### src/rtl/stb_dbus_arbiter.sv
// Arbitrates the single data-cache port between LSU loads and store-buffer drain writes.
// Loads win by default; stores win on STB full, load alias, starvation limit or flush.
module stb_dbus_arbiter #(
  parameter int unsigned ADDR_W     = 32,
  parameter int unsigned DATA_W     = 32,
  parameter int unsigned STARVE_MAX = 4
) (
  input  logic                clk,
  input  logic                rst,
  input  logic                lsu2arb_ld_req,
  input  logic [ADDR_W-1:0]   lsu2arb_ld_addr,
  output logic                arb2lsu_ld_ack,
  output logic [DATA_W-1:0]   arb2lsu_ld_rdata,
  input  logic                stb2arb_req,
  input  logic [ADDR_W-1:0]   stb2arb_addr,
  input  logic [DATA_W-1:0]   stb2arb_wdata,
  input  logic [DATA_W/8-1:0] stb2arb_sel,
  input  logic                stb2arb_full,
  input  logic                stb2arb_ld_hazard,
  output logic                arb2stb_ack,
  input  logic                flush_req,
  output logic                flush_done,
  output logic                arb2cache_req,
  output logic                arb2cache_w_en,
  output logic [ADDR_W-1:0]   arb2cache_addr,
  output logic [DATA_W-1:0]   arb2cache_wdata,
  output logic [DATA_W/8-1:0] arb2cache_sel,
  input  logic                cache2arb_ack,
  input  logic [DATA_W-1:0]   cache2arb_rdata
);

  localparam int unsigned SEL_W = DATA_W / 8;
  localparam int unsigned CNT_W = $clog2(STARVE_MAX + 1);

  typedef enum logic [1:0] {
    S_IDLE    = 2'd0,
    S_LD_WAIT = 2'd1,
    S_ST_WAIT = 2'd2
  } state_t;

  state_t             r_state;
  logic [CNT_W-1:0]   r_starve_cnt;
  logic               r_req;
  logic               r_w_en;
  logic [ADDR_W-1:0]  r_addr;
  logic [DATA_W-1:0]  r_wdata;
  logic [SEL_W-1:0]   r_sel;

  logic w_idle;
  logic w_starved;
  logic w_st_prio;
  logic w_grant_st;
  logic w_grant_ld;

  // Grant decisions are only made in IDLE; loads never go out while a fence is pending.
  assign w_idle     = (r_state == S_IDLE);
  assign w_starved  = (r_starve_cnt == CNT_W'(STARVE_MAX));
  assign w_st_prio  = stb2arb_full | stb2arb_ld_hazard | flush_req | w_starved;
  assign w_grant_st = w_idle & stb2arb_req & (w_st_prio | ~lsu2arb_ld_req);
  assign w_grant_ld = w_idle & ~w_grant_st & lsu2arb_ld_req & ~flush_req;

  always_ff @(posedge clk or posedge rst) begin
    if (rst) begin
      r_state      <= S_IDLE;
      r_starve_cnt <= '0;
      r_req        <= 1'b0;
      r_w_en       <= 1'b0;
      r_addr       <= '0;
      r_wdata      <= '0;
      r_sel        <= '0;
    end else begin
      case (r_state)
        S_IDLE: begin
          if (w_grant_st) begin
            r_state      <= S_ST_WAIT;
            r_req        <= 1'b1;
            r_w_en       <= 1'b1;
            r_addr       <= stb2arb_addr;
            r_wdata      <= stb2arb_wdata;
            r_sel        <= stb2arb_sel;
            r_starve_cnt <= '0;
          end else if (w_grant_ld) begin
            r_state <= S_LD_WAIT;
            r_req   <= 1'b1;
            r_w_en  <= 1'b0;
            r_addr  <= lsu2arb_ld_addr;
            r_wdata <= '0;
            r_sel   <= '1;
            // Count loads that jump ahead of a waiting store, saturating at the limit.
            if (!stb2arb_req) begin
              r_starve_cnt <= '0;
            end else if (!w_starved) begin
              r_starve_cnt <= r_starve_cnt + CNT_W'(1);
            end
          end else if (!stb2arb_req) begin
            r_starve_cnt <= '0;
          end
        end
        S_LD_WAIT, S_ST_WAIT: begin
          if (cache2arb_ack) begin
            r_state <= S_IDLE;
            r_req   <= 1'b0;
            r_w_en  <= 1'b0;
            r_addr  <= '0;
            r_wdata <= '0;
            r_sel   <= '0;
          end
        end
        default: begin
          r_state <= S_IDLE;
          r_req   <= 1'b0;
        end
      endcase
    end
  end

  assign arb2cache_req    = r_req;
  assign arb2cache_w_en   = r_w_en;
  assign arb2cache_addr   = r_addr;
  assign arb2cache_wdata  = r_wdata;
  assign arb2cache_sel    = r_sel;

  // Owner acks follow the cache ack in the same cycle.
  assign arb2lsu_ld_ack   = (r_state == S_LD_WAIT) & cache2arb_ack;
  assign arb2stb_ack      = (r_state == S_ST_WAIT) & cache2arb_ack;
  assign arb2lsu_ld_rdata = cache2arb_rdata;
  assign flush_done       = flush_req & ~stb2arb_req & w_idle;

endmodule
### config.mk
export PLATFORM = asap7
export DESIGN_NAME = stb_dbus_arbiter
export DESIGN_NICKNAME = d
export VERILOG_FILES = /design/src/rtl/stb_dbus_arbiter.sv
export SDC_FILE = /design/constraint.sdc
export NUM_CORES = 1
export LEC_CHECK = 0
export BUFFER_PORTS_ARGS = -buffer_cell BUFx2_ASAP7_75t_R
export CORE_MARGIN = 1
export CORE_UTILIZATION = 47
export CORNER = BC
export CTS_CLUSTER_DIAMETER = 50
export DETAILED_ROUTE_END_ITERATION = 10
export PLACE_DENSITY = 0.82
export SYNTH_ARGS = -nofsm -noshare
export SYNTH_HDL_FRONTEND = slang
export SYNTH_SLANG_ARGS = --single-unit
### constraint.sdc
# times in ps, capacitances in fF
create_clock -name clk -period 205 [get_ports clk]
set_input_delay 30.75 -clock clk [delete_from_list [all_inputs] [get_ports clk]]
set_output_delay 30.75 -clock clk [all_outputs]
set_load 2 [all_outputs]
==> results of run 1 <==
sequential cells by signal (all words and copies together) (netlist names):
signal,flops
arb2cache_addr,32
arb2cache_req,1
arb2cache_sel,4
arb2cache_w_en,1
arb2cache_wdata,32
r_starve_cnt,3
r_state,2
per-stage QoR:
step / hold WS, ps / utilization, %
floorplan: 32.5 / -
global placement: 44.2 / 61.8
detailed placement: 44.3 / 61.8
CTS: 4.30 / 65.3
global route: 2.17 / 65.4
finish: 5.66 / 65.4
critical path, cell delays in order (launching register included):
cell and delay (ps):
DFFASRHQNx1 53, AND2x4 22, OA211x2 28, OR3x2 34, BUFx6f 21, AO22x2 26
cells by family after synthesis:
| family | synth area share, % |
|---|---|
| buffers and inverters | 15.1 |
| and+or+nand+nor | 5.04 |
| other | 0.0755 |
| AOI/OAI and AO/OA | 30.4 |
| xor gates and xnor gates | 0.277 |
| DFF | 49.1 |
worst max path at each step:
stage / startpoint / endpoint / slack (ps) / depth (start not counted)
after global placement: r_state[1] / arb2cache_wdata[22] / 12 / 5
after CTS: r_state[0] / flush_done / 4 / 4
final: r_state[0] / arb2cache_addr[10] / 3 / 5
after global routing: r_state[0] / arb2cache_addr[10] / 0.7 / 5
after detailed placement: r_state[1] / arb2cache_wdata[25] / 9 / 5
after floorplan: r_state[1] / arb2cache_sel[3] / 8 / 8
per-layer routing:
layer | vias up | global-route usage [%]
M1 | 1755 | -
M2 | 2497 | 21.7
M3 | 419 | 20.8
M4 | 180 | 2.89
M5 | 18 | 6.16
M6 | 0 | 0.299
M7 | - | 0
cells in the final DEF, fill, tap and decap left out:
master / n
BUFx2: 214
INVx1: 78
DFFASRHQNx1: 75
TIEHIx1: 75
AO22x2: 64
AO21x1: 35
OA211x2: 34
BUFx3: 19
OA21x2: 11
BUFx4: 9
NOR2x1: 7
BUFx6f: 7
AND3x1: 6
NAND2x1: 6
AND4x1: 3
OR3x1: 2
BUFx12: 2
XNOR2x2: 1
AND2x4: 1
OR3x2: 1
OR4x1: 1
OAI21x1: 1
NAND2x2: 1
OR2x2: 1
AND2x2: 1
AND5x1: 1
INVx2: 1
INVx3: 1
BUFx8: 1
BUFx4f: 1
final cells by class:
| class | count | share of cell area, % |
|---|---|---|
| clock inverters | 1 | 0.0932 |
| repair buffers | 240 | 23.4 |
| clock buffers | 13 | 2.09 |
| inverters | 79 | 4.44 |
| flip-flops and latches | 75 | 36.3 |
| multi-input cells | 177 | 26.4 |
| well taps | 80 | 2.98 |
| tie cells | 75 | 4.19 |
power by group through the flow:
stage	clock network [mW]	logic, mW	registers (mW)
detailed placement	0	1.66	0.991
CTS	0.386	1.68	0.977
global route	0.402	1.77	0.989
global placement	0	1.64	0.987
finish	0.382	1.69	0.977
floorplan	0	1.29	0.977
what timing repair did:
item / 4_1_cts / 5_1_grt
hold buffers: 33 / 0
setup endpoints to repair: 0 / 15
hold endpoints to repair: 41 / 0
setup buffers: 0 / 2
resized for setup: 0 / 1
==> key figures, run 1 <==
Status
  – Result of the run: complete, no violations

CTS
  – Clock latency of the later-clocked register in the worst-skew pair: between 40 and 50 ps
  – Deepest clock path buffer count: 2
  – Clock transition time at the flip-flop clock pins of the worst setup and hold paths: ~17 ps
  – Number of H-tree branching levels: 3
  – Clock buffers created by TritonCTS: 9
  – Clock tree root driver cell: BUFx4
  – TritonCTS clock tree: built
  – Number of clock sinks seen by CTS: 75

Floorplanning
  – Placeable Area: about 120 um2
  – Total I/O pin count: between 200 and 250
  – Die W: between 10 and 15 um
  – Number of rows in the core area: 40
  – Die Y-Extent: 13.1 um
  – Initial Util: between 40% and 50%
  – Die area: roughly 170 um2

Critical path
  – Critical path fanouts, max: 27
  – Slack of the worst reg-to-reg path: roughly 2.8 ps
  – Endpoint arrival time on the critical path: about 240 ps
  – Startpoint type of the worst setup path: register
  – Worst Reg-to-Reg Cells: 5
  – Category of the worst setup path capture point: register
  – Crit path kind: register to register
  – Critical R2R Launch: r_state[0]
  – Critical path data required time: ~250 ps
  – Reg-to-Reg End: arb2cache_addr[10]

Hold path
  – Number of cells on the worst hold path: 3
  – Hold/Removal Path Class: primary input to register
  – Critical hold path startpoint: stb2arb_wdata[14]
  – Hold Crit Endpoint: arb2cache_wdata[14]

Routing
  – Routed wire length on M4: approximately 180 um
  – Vias after detailed routing: approximately 4.9k
  – Starting DRT DRC Count: 80
  – Number of routed nets with antenna violations: 0
  – TritonRoute pass-1 iters: 4
  – Max layer used: M6
  – Post-detailed-route DRC marker count: 0
  – Post-Route WL: between 1000 and 1500 um
  – Via-per-instance ratio: approximately 6.6
  – Routed length on M2: ~450 um
  – Wire length per cell: approximately 2.0 um
  – M3 wirelength from detailed routing: 706 um

Pwr
  – Relative contribution of combinational cells to total power: ~56%
  – Pwr per Cell Area: 39000 mW/mm2
  – Net switching fraction of the power: between 30% and 40%
  – Static leakage: ~36 nW
  – Cell Int Power: 1.94 mW
  – Share of total power in the clock network: between 10% and 20%
  – PnR Total Power: just over 3 mW
  – Share of power burned in registers: ~32%
  – Net switching power of the design: approximately 1.1 mW
  – VDD IR-drop max: ~0.017 V

Global route
  – Number of global-route vias before repair: between 4k and 5k
  – Global-route total usage across every layer: 10.5%
  – Wire length of the first global-routing pass: 2240 um
  – Maximum number of pins on one net before global-route repair: 36
  – Total global routing overflow: 0

Finish
  – Number of nets in the layout: around 800
  – Layout fillers: 640
  – Post-layout instance count excluding filler cells: 740
  – Sequential standard cell area: about 28 um2
  – Final cell area excluding filler cells: between 70 and 80 um2
  – Area of the multi-input gates: slightly above 20 um2
  – Count of antenna diodes in the layout: 0
  – Fraction of final layout cells sized beyond drive strength 1: approximately 56%
  – Syn-to-layout area delta: 35.1%

Timing
  – Fmax: approximately 4900 MHz
  – Final period utilization: between 90% and 100%
  – Post-route clock skew: ~2.6 ps
  – Setup repair after global routing missed its margin: false
  – Transition time at the pin with the least slew margin: roughly 80 ps
  – Final max-slew violation count: 0
  – Final setup TNS: 0 ps
  – Count of final hold-check violations: 0
  – Worst slew margin: around 75%
  – Number of failing setup endpoints in the final timing report: 0
  – Final WS setup: about 2.8 ps
  – Time the final worst path needs with I/O delays and setup: slightly above 200 ps

Run
  – Maxcap violations: 0

Logic synthesis
  – Share of the synthesized area in the top cell type: 49.1%
  – Mapped Area: approximately 58 um2
  – Commonest cells in the synthesized netlist: 79 x INVx1, 75 x DFFASRHQNx1, 64 x AO22x2
  – Predominant post-synthesis flop cell: DFFASRHQNx1
  – Register area share after synthesis: 49.1%
  – Number of different library cells in the post-synthesis netlist: 23
  – Mean post-synth cell area: 0.147 um2
  – Count leader, synth: INVx1
  – Yosys warns: 1
  – Top cells by area in the synthesized netlist: DFFASRHQNx1 49%, AO22x2 16%, OA211x2 6.8%
  – Fraction of registers with async set/reset: 100%
  – Flip-flop and latch count after synthesis: 75
  – Post-synth top area cell: DFFASRHQNx1
  – Post-Synthesis Cells: 393

Place
  – Port Buf Inserts: 180
  – Placement Setup Slack: between 9 and 10 ps
  – Placed standard-cell area: approximately 74 um2
  – Weighted congestion at the end of routability-driven global placement: between 0.5 and 0.6
  – Number of placed cells counting well taps: 691
  – DP Wirelength: between 1000 and 1500 um
No activity file was read; power rests on OpenSTA's default activity.
==> run 2: changes to the inputs <==
BUFFER_PORTS_ARGS = -buffer_cell BUFx4_ASAP7_75t_R   (was -buffer_cell BUFx2_ASAP7_75t_R)
==> key figures, run 2 (synthesis results as in run 1) <==
Status
  – Result of the run: complete, no violations

Global route
  – Number of global-route vias before repair: 4734 (-1.3%)
  – Global-route total usage across every layer: 10.6% (+0.17 points)
  – Total global routing overflow: 0 (unchanged)
  – Wire length of the first global-routing pass: 2280 um (+1.9%)
  – Maximum number of pins on one net before global-route repair: 76 (+110%)

Critical path
  – Buffer and inverter count on the worst path: 2 (+1)
  – Category of the worst setup path capture point: register
  – Crit path kind: register to register
  – Critical Path Slowest Stage Cell: DFFASRHQNx1
  – Critical path fanouts, max: 27 (unchanged)
  – Delay of the slowest critical-path stage: 55 ps (about the same)
  – Startpoint type of the worst setup path: register
  – Endpoint arrival time on the critical path: 247 ps (+3 ps)
  – Critical path data required time: 248 ps (about the same)
  – Largest delay share family, worst path: flip-flops
  – List of cells traversed by the critical path: BUFx3, XNOR2x2, NOR2x1, OR3x2, BUFx6f, AO22x2

Timing
  – Final WS setup: 0.683 ps (-2.10 ps)
  – Post-route worst hold slack: 4.26 ps (-1.40 ps)
  – Transition time at the pin with the least slew margin: 132 ps (+51.9 ps)
  – Final period utilization: 99.7% (+1.0 points)
  – Fmax: 4890 MHz (-1.0%)
  – Worst slew margin: 58.6% (-16 points)
  – Post-route clock skew: 2.33 ps (-0.281 ps)
  – Setup repair after global routing missed its margin: true
  – Number of failing setup endpoints in the final timing report: 0 (unchanged)
  – Final max-slew violation count: 0 (unchanged)
  – Time the final worst path needs with I/O delays and setup: 204 ps (+2.10 ps)
  – Count of final hold-check violations: 0 (unchanged)

CTS
  – Clock buffers created by TritonCTS: 9 (unchanged)
  – Deepest clock path buffer count: 2 (unchanged)
  – Clock latency of the later-clocked register in the worst-skew pair: 46 ps (about the same)
  – TritonCTS clock tree: built
  – Number of H-tree branching levels: 3 (unchanged)
  – Number of clock sinks seen by CTS: 75 (unchanged)
  – Clock tree root driver cell: BUFx4
  – Clock transition time at the flip-flop clock pins of the worst setup and hold paths: 18 ps (about the same)

Place
  – Placement Setup Slack: 4.26 ps (-5.23 ps)
  – Port Buf Inserts: 180 (unchanged)
  – Placed standard-cell area: 78.8 um2 (+6.6%)
  – Weighted congestion at the end of routability-driven global placement: 0.542 (-4.1%)
  – DP Wirelength: 1140 um (+0.30%)

Finish
  – Fraction of final layout cells sized beyond drive strength 1: 56.3% (+0.28 points)
  – Count of antenna diodes in the layout: 0 (unchanged)
  – Commonest non-fill, non-tap cell in the layout: BUFx4
  – Most used cells in the layout excluding fill and tap cells: 188 x BUFx4, 78 x INVx1, 75 x DFFASRHQNx1, 75 x TIEHIx1, 64 x AO22x2
  – Layout fillers: 614 (-4.1%)
  – Syn-to-layout area delta: 44.2%
  – Number of nets in the layout: 797 (unchanged)
  – Final cell area excluding filler cells: 83.5 um2 (+6.7%)

Routing
  – Post-Route WL: 1500 um (+1.1%)
  – Vias after detailed routing: 4877 (+0.16%)
  – Starting DRT DRC Count: 136 (+70%)
  – Number of routed nets with antenna violations: 0 (unchanged)
  – Wire length per cell: 2.03 um (+0.87%)
  – Via-per-instance ratio: 6.57 (-0.11%)
  – TritonRoute pass-1 iters: 2 (-2)
  – Post-detailed-route DRC marker count: 0 (unchanged)

Pwr
  – Pwr per Cell Area: 38900 mW/mm2 (-0.36%)
  – PnR Total Power: 3.25 mW (+6.3%)
  – VDD IR-drop max: 0.0203 V (+21%)
  – Static leakage: 42.1 nW (+16%)

Floorplanning
  – Number of rows in the core area: 40 (unchanged)
  – Die Y-Extent: 13.1 um (unchanged)
  – Placeable Area: 120 um2 (unchanged)
  – Initial Util: 48.4% (unchanged)
  – Die W: 13.1 um (unchanged)
  – Total I/O pin count: 245 (unchanged)
  – Die area: 172 um2 (unchanged)

Run
  – Maxcap violations: 0 (unchanged)

Hold path
  – Hold/Removal Path Class: primary input to asynchronous set/reset pin
## run 2: changes by cell type in the layout (fill, tap and decap cells not counted), moves of 2 or more
cell	previous run	this run
BUFx2	214	34
INVx3	1	4
BUFx4f	1	3
BUFx4	9	188
## run 2: final timing paths
check,depth (start not counted),from,endpoint,slack (ps)
max in group asynchronous,3,rst,arb2cache_addr[26],156
min in group clk,3,stb2arb_wdata[14],arb2cache_wdata[14],9
min reg2reg,2,arb2cache_addr[22],arb2cache_addr[22],48
max,6,r_state[0],arb2cache_addr[12],0.7
max reg2reg,6,r_state[0],arb2cache_addr[12],0.7
min,3,rst,arb2cache_wdata[7],4
## run 2: worst reg2reg max path, stage delays in order (launching register included)
cell,delay (ps)
DFFASRHQNx1,55
BUFx3,20
XNOR2x2,22
NOR2x1,12
OR3x2,36
BUFx6f,25
AO22x2,32
## run 2: cell type report
class | count | area [um2] | share of cell area [%]
Sequential cell | 75 | 28.4 | 34.0
Timing Repair Buffer | 240 | 23.7 | 28.4
Multi-Input combinational cell | 177 | 20.7 | 24.8
Inverter | 79 | 3.47 | 4.16
Tie cell | 75 | 3.28 | 3.93
Tap cell | 80 | 2.33 | 2.79
Clock buffer | 12 | 1.30 | 1.55
Clock inverter | 4 | 0.292 | 0.349
## run 2: power breakdown
part	switching, mW	internal [mW]
sequential	0.0961	0.880
clock	0.196	0.160
combinational	0.846	1.07
total	1.14	2.11
## run 2: what timing repair did
action,4_1_cts,5_1_grt
pin swaps,1,2
endpoints found under the hold margin,32,0
setup buffers,2,5
resized for setup,1,5
hold buffers,32,0
setup endpoints to repair,1,65
## run 2: per-layer routing
layer / routed length, um / vias to the layer above / GRT usage, % / part of all wire [%]
M1: - / 1757 / - / -
M2: 462 / 2539 / 22.2 / 31
M3: 728 / 394 / 21.4 / 48
M4: 171 / 165 / 2.94 / 11
M5: 137 / 20 / 5.90 / 9.1
M6: 3 / 2 / 0.299 / 0.20
M7: 0 / - / 0 / 0
## run 2: through the flow
stage / std cells / utilization, % / TNS, ps
global placement: 687 / 65.9 / 0
detailed placement: 687 / 65.9 / 0
finish: 742 / 69.8 / 0
CTS: 737 / 69.4 / -0.261
global route: 742 / 69.8 / -73.0
floorplan: 467 / - / 0
==> run 3: changes to the inputs <==
ABC_AREA = 1   (was default)
CORE_UTILIZATION = 49   (was 47)
PLACE_DENSITY = 0.83   (was 0.82)
==> key figures, run 3 <==
Global route
  – Wire length of the first global-routing pass: 2460 um (+7.7%)
  – Global-route total usage across every layer: 10.0% (-0.59 points)
  – Number of global-route vias before repair: 5122 (+8.2%)
  – Maximum number of pins on one net before global-route repair: 41 (-46%)
  – Total global routing overflow: 0 (unchanged)

Routing
  – Starting DRT DRC Count: 94 (-31%)
  – Wire length per cell: 1.70 um (-16%)
  – Vias after detailed routing: 5293 (+8.5%)
  – Number of routed nets with antenna violations: 0 (unchanged)
  – Via-per-instance ratio: 5.93 (-9.7%)
  – Post-detailed-route DRC marker count: 0 (unchanged)
  – Post-Route WL: 1510 um (+0.67%)
  – TritonRoute pass-1 iters: 3 (+1)

Logic synthesis
  – Adder and majority cell fraction of the synthesized area: 0% (unchanged)
  – Number of different library cells in the post-synthesis netlist: 21 (-8.7%)
  – Flip-flop and latch count after synthesis: 75 (unchanged)
  – Mean post-synth cell area: 0.121 um2 (-18%)
  – Commonest cells in the synthesized netlist: 148 x INVx1, 96 x AOI21x1, 77 x NAND2x1
  – Post-synth top area cell: DFFASRHQNx1
  – Area share of xor/xnor cells in the synthesized design: 0.239% (-0.038 points)
  – Yosys warns: 1 (unchanged)
  – Mapped Area: 67.2 um2 (+16%)
  – Count leader, synth: INVx1
  – Register area share after synthesis: 42.3% (-6.8 points)
  – Top cells by area in the synthesized netlist: DFFASRHQNx1 42%, AOI21x1 17%, NAND2x1 10%
  – Main combinational cell family by area after synthesis: compound AO/OA/AOI/OAI gates
  – Post-Synthesis Cells: 554 (+41%)
  – Fraction of registers with async set/reset: 100% (unchanged)
  – Compound-gate portion of the synthesized area: 23.8% (-6.6 points)
  – Post-synthesis share of cell area spent on and, or, nand and nor gates: 16.5% (+11 points)
  – Predominant post-synthesis flop cell: DFFASRHQNx1
  – Share of the synthesized area in the top cell type: 42.3% (-6.8 points)

CTS
  – Number of clock sinks seen by CTS: 75 (unchanged)
  – Deepest clock path buffer count: 2 (unchanged)
  – Clock latency of the later-clocked register in the worst-skew pair: 49 ps (+3 ps)
  – Number of H-tree branching levels: 3 (unchanged)
  – TritonCTS clock tree: built
  – Clock transition time at the flip-flop clock pins of the worst setup and hold paths: 21 ps (+3 ps)
  – Clock buffers created by TritonCTS: 9 (unchanged)
  – Clock tree root driver cell: BUFx4

Hold path
  – Hold/Removal Path Class: primary input to register

Critical path
  – Endpoint arrival time on the critical path: 242 ps (-5 ps)
  – Startpoint type of the worst setup path: register
  – Category of the worst setup path capture point: register
  – Critical path fanouts, max: 40 (+48%)
  – Crit path kind: register to register
  – Critical path data required time: 238 ps (-9 ps)

Floorplanning
  – Die area: 188 um2 (+9.6%)
  – Die Y-Extent: 13.7 um (+4.7%)
  – Number of rows in the core area: 43 (+7.5%)
  – Initial Util: 49.6% (+1.2 points)
  – Die W: 13.7 um (+4.7%)
  – Total I/O pin count: 245 (unchanged)
  – Placeable Area: 135 um2 (+13%)

Finish
  – Commonest non-fill, non-tap cell in the layout: BUFx4
  – Most used cells in the layout excluding fill and tap cells: 187 x BUFx4, 144 x INVx1, 96 x AOI21x1
  – Syn-to-layout area delta: 38.6%
  – Fraction of final layout cells sized beyond drive strength 1: 34.5% (-22 points)
  – Number of nets in the layout: 941 (+18%)
  – Count of antenna diodes in the layout: 0 (unchanged)

Timing
  – Final WS setup: -3.49 ps (-4.18 ps)
  – Number of failing setup endpoints in the final timing report: 9 (+9)
  – Transition time at the pin with the least slew margin: 101 ps (-31.7 ps)
  – Post-route clock skew: 3.93 ps (+1.60 ps)
  – Setup repair after global routing missed its margin: true
  – Final period utilization: 102% (+2.0 points)
  – Worst slew margin: 68.5% (+9.9 points)
  – Fmax: 4800 MHz (-2.0%)
  – Time the final worst path needs with I/O delays and setup: 208 ps (+4.18 ps)
  – Count of final hold-check violations: 0 (unchanged)
  – Final max-slew violation count: 0 (unchanged)

Place
  – DP Wirelength: 1210 um (+6.3%)
  – Port Buf Inserts: 180 (unchanged)
  – Weighted congestion at the end of routability-driven global placement: 0.575 (+6.2%)
  – Placement Setup Slack: 8.09 ps (+3.83 ps)

Status
  – Violated checks: setup timing
  – Result of the run: finished, violations left

Pwr
  – VDD IR-drop max: 0.0146 V (-28%)
  – Static leakage: 47.4 nW (+13%)
  – Pwr per Cell Area: 42600 mW/mm2 (+9.5%)
  – PnR Total Power: 3.97 mW (+22%)

Run
  – Maxcap violations: 0 (unchanged)
-- run 3: changes by cell type after synthesis, moves of 9 or more --
cell and change:
NAND2x1 +71, OAI21x1 +10, INVx1 +69, AO22x2 -64, BUFx6f -9, OA21x2 -11, AOI21x1 +96, AND2x2 +30
OA211x2 -34
-- run 3: logic make-up (layout without fill, tap and decap cells) --
| group | after synthesis | after routing |
|---|---|---|
| and+or+nand+nor | 123 | 123 |
| AOI/OAI and AO/OA | 145 | 145 |
| other | 1 | 75 |
| buffers and inverters | 209 | 387 |
| DFF | 75 | 75 |
| xor gates and xnor gates | 1 | 1 |
-- run 3: worst paths after layout --
kind	cells after the start	slack, ps	endpoint	from
setup / recovery	8	-3	arb2cache_addr[28]	r_state[0]
hold / removal	3	2	arb2cache_sel[0]	stb2arb_sel[0]
setup reg to reg	8	-3	arb2cache_addr[28]	r_state[0]
hold reg to reg	1	44	r_starve_cnt[1]	r_starve_cnt[1]
max in group asynchronous	4	132	r_starve_cnt[2]	rst
min in group asynchronous	3	11	arb2cache_wdata[0]	rst
-- run 3: critical path, stage by stage, from the launching register on --
cell and delay (ps):
DFFASRHQNx1 48, NAND2x1 10, BUFx3 16, NOR2x1 12, OAI21x1 16, BUFx10 28, AOI21x1 19, NAND2x1 10
AOI21x1 9
-- run 3: stage by stage --
step	cell area (um2)	setup TNS, ps	std cells	util (%)	hold WS, ps
finish	93.2	-11.3	892	68.8	1.96
global route	93.2	-50.6	892	68.8	0.157
CTS	91.6	0	880	67.7	0.272
detailed placement	89.3	0	859	65.9	43.5
global placement	89.3	0	859	65.9	41.9
floorplan	70.5	0	628	-	31.4
-- run 3: layout make-up --
class	instances	area, um2
clock buffers	10	1.09
clock inverters	6	0.802
fillers	716	42.2
inverters	150	6.71
multi-input cells	269	27.2
flip-flops and latches	75	28.4
well taps	86	2.51
tie cells	75	3.28
repair buffers	221	23.1
-- run 3: power by group --
part	switching (mW)	total, mW	leakage, nW	internal [mW]
Sequential	0.0774	0.991	8.47	0.913
Combinational	1.42	2.60	37.6	1.18
Clock	0.222	0.372	1.30	0.150
-- run 3: timing repair --
action                                  in CTS  in global routing
endpoints found under the setup margin       1                 58
endpoints found under the hold margin        2                  6
pin swaps                                    1                  5
hold buffers                                 2                  3
gates resized for setup                      2                 18
gates cloned                                 0                  1
setup buffers                                3                  8
-- run 3: per-layer routing --
metal / GRT usage, % / vias up / routed length (um)
M1: - / 2028 / -
M4: 4.14 / 135 / 184
M7: 0 / - / 0
M3: 19.2 / 393 / 710
M6: 0.300 / 0 / 2
M2: 21.7 / 2721 / 519
M5: 4.30 / 16 / 95
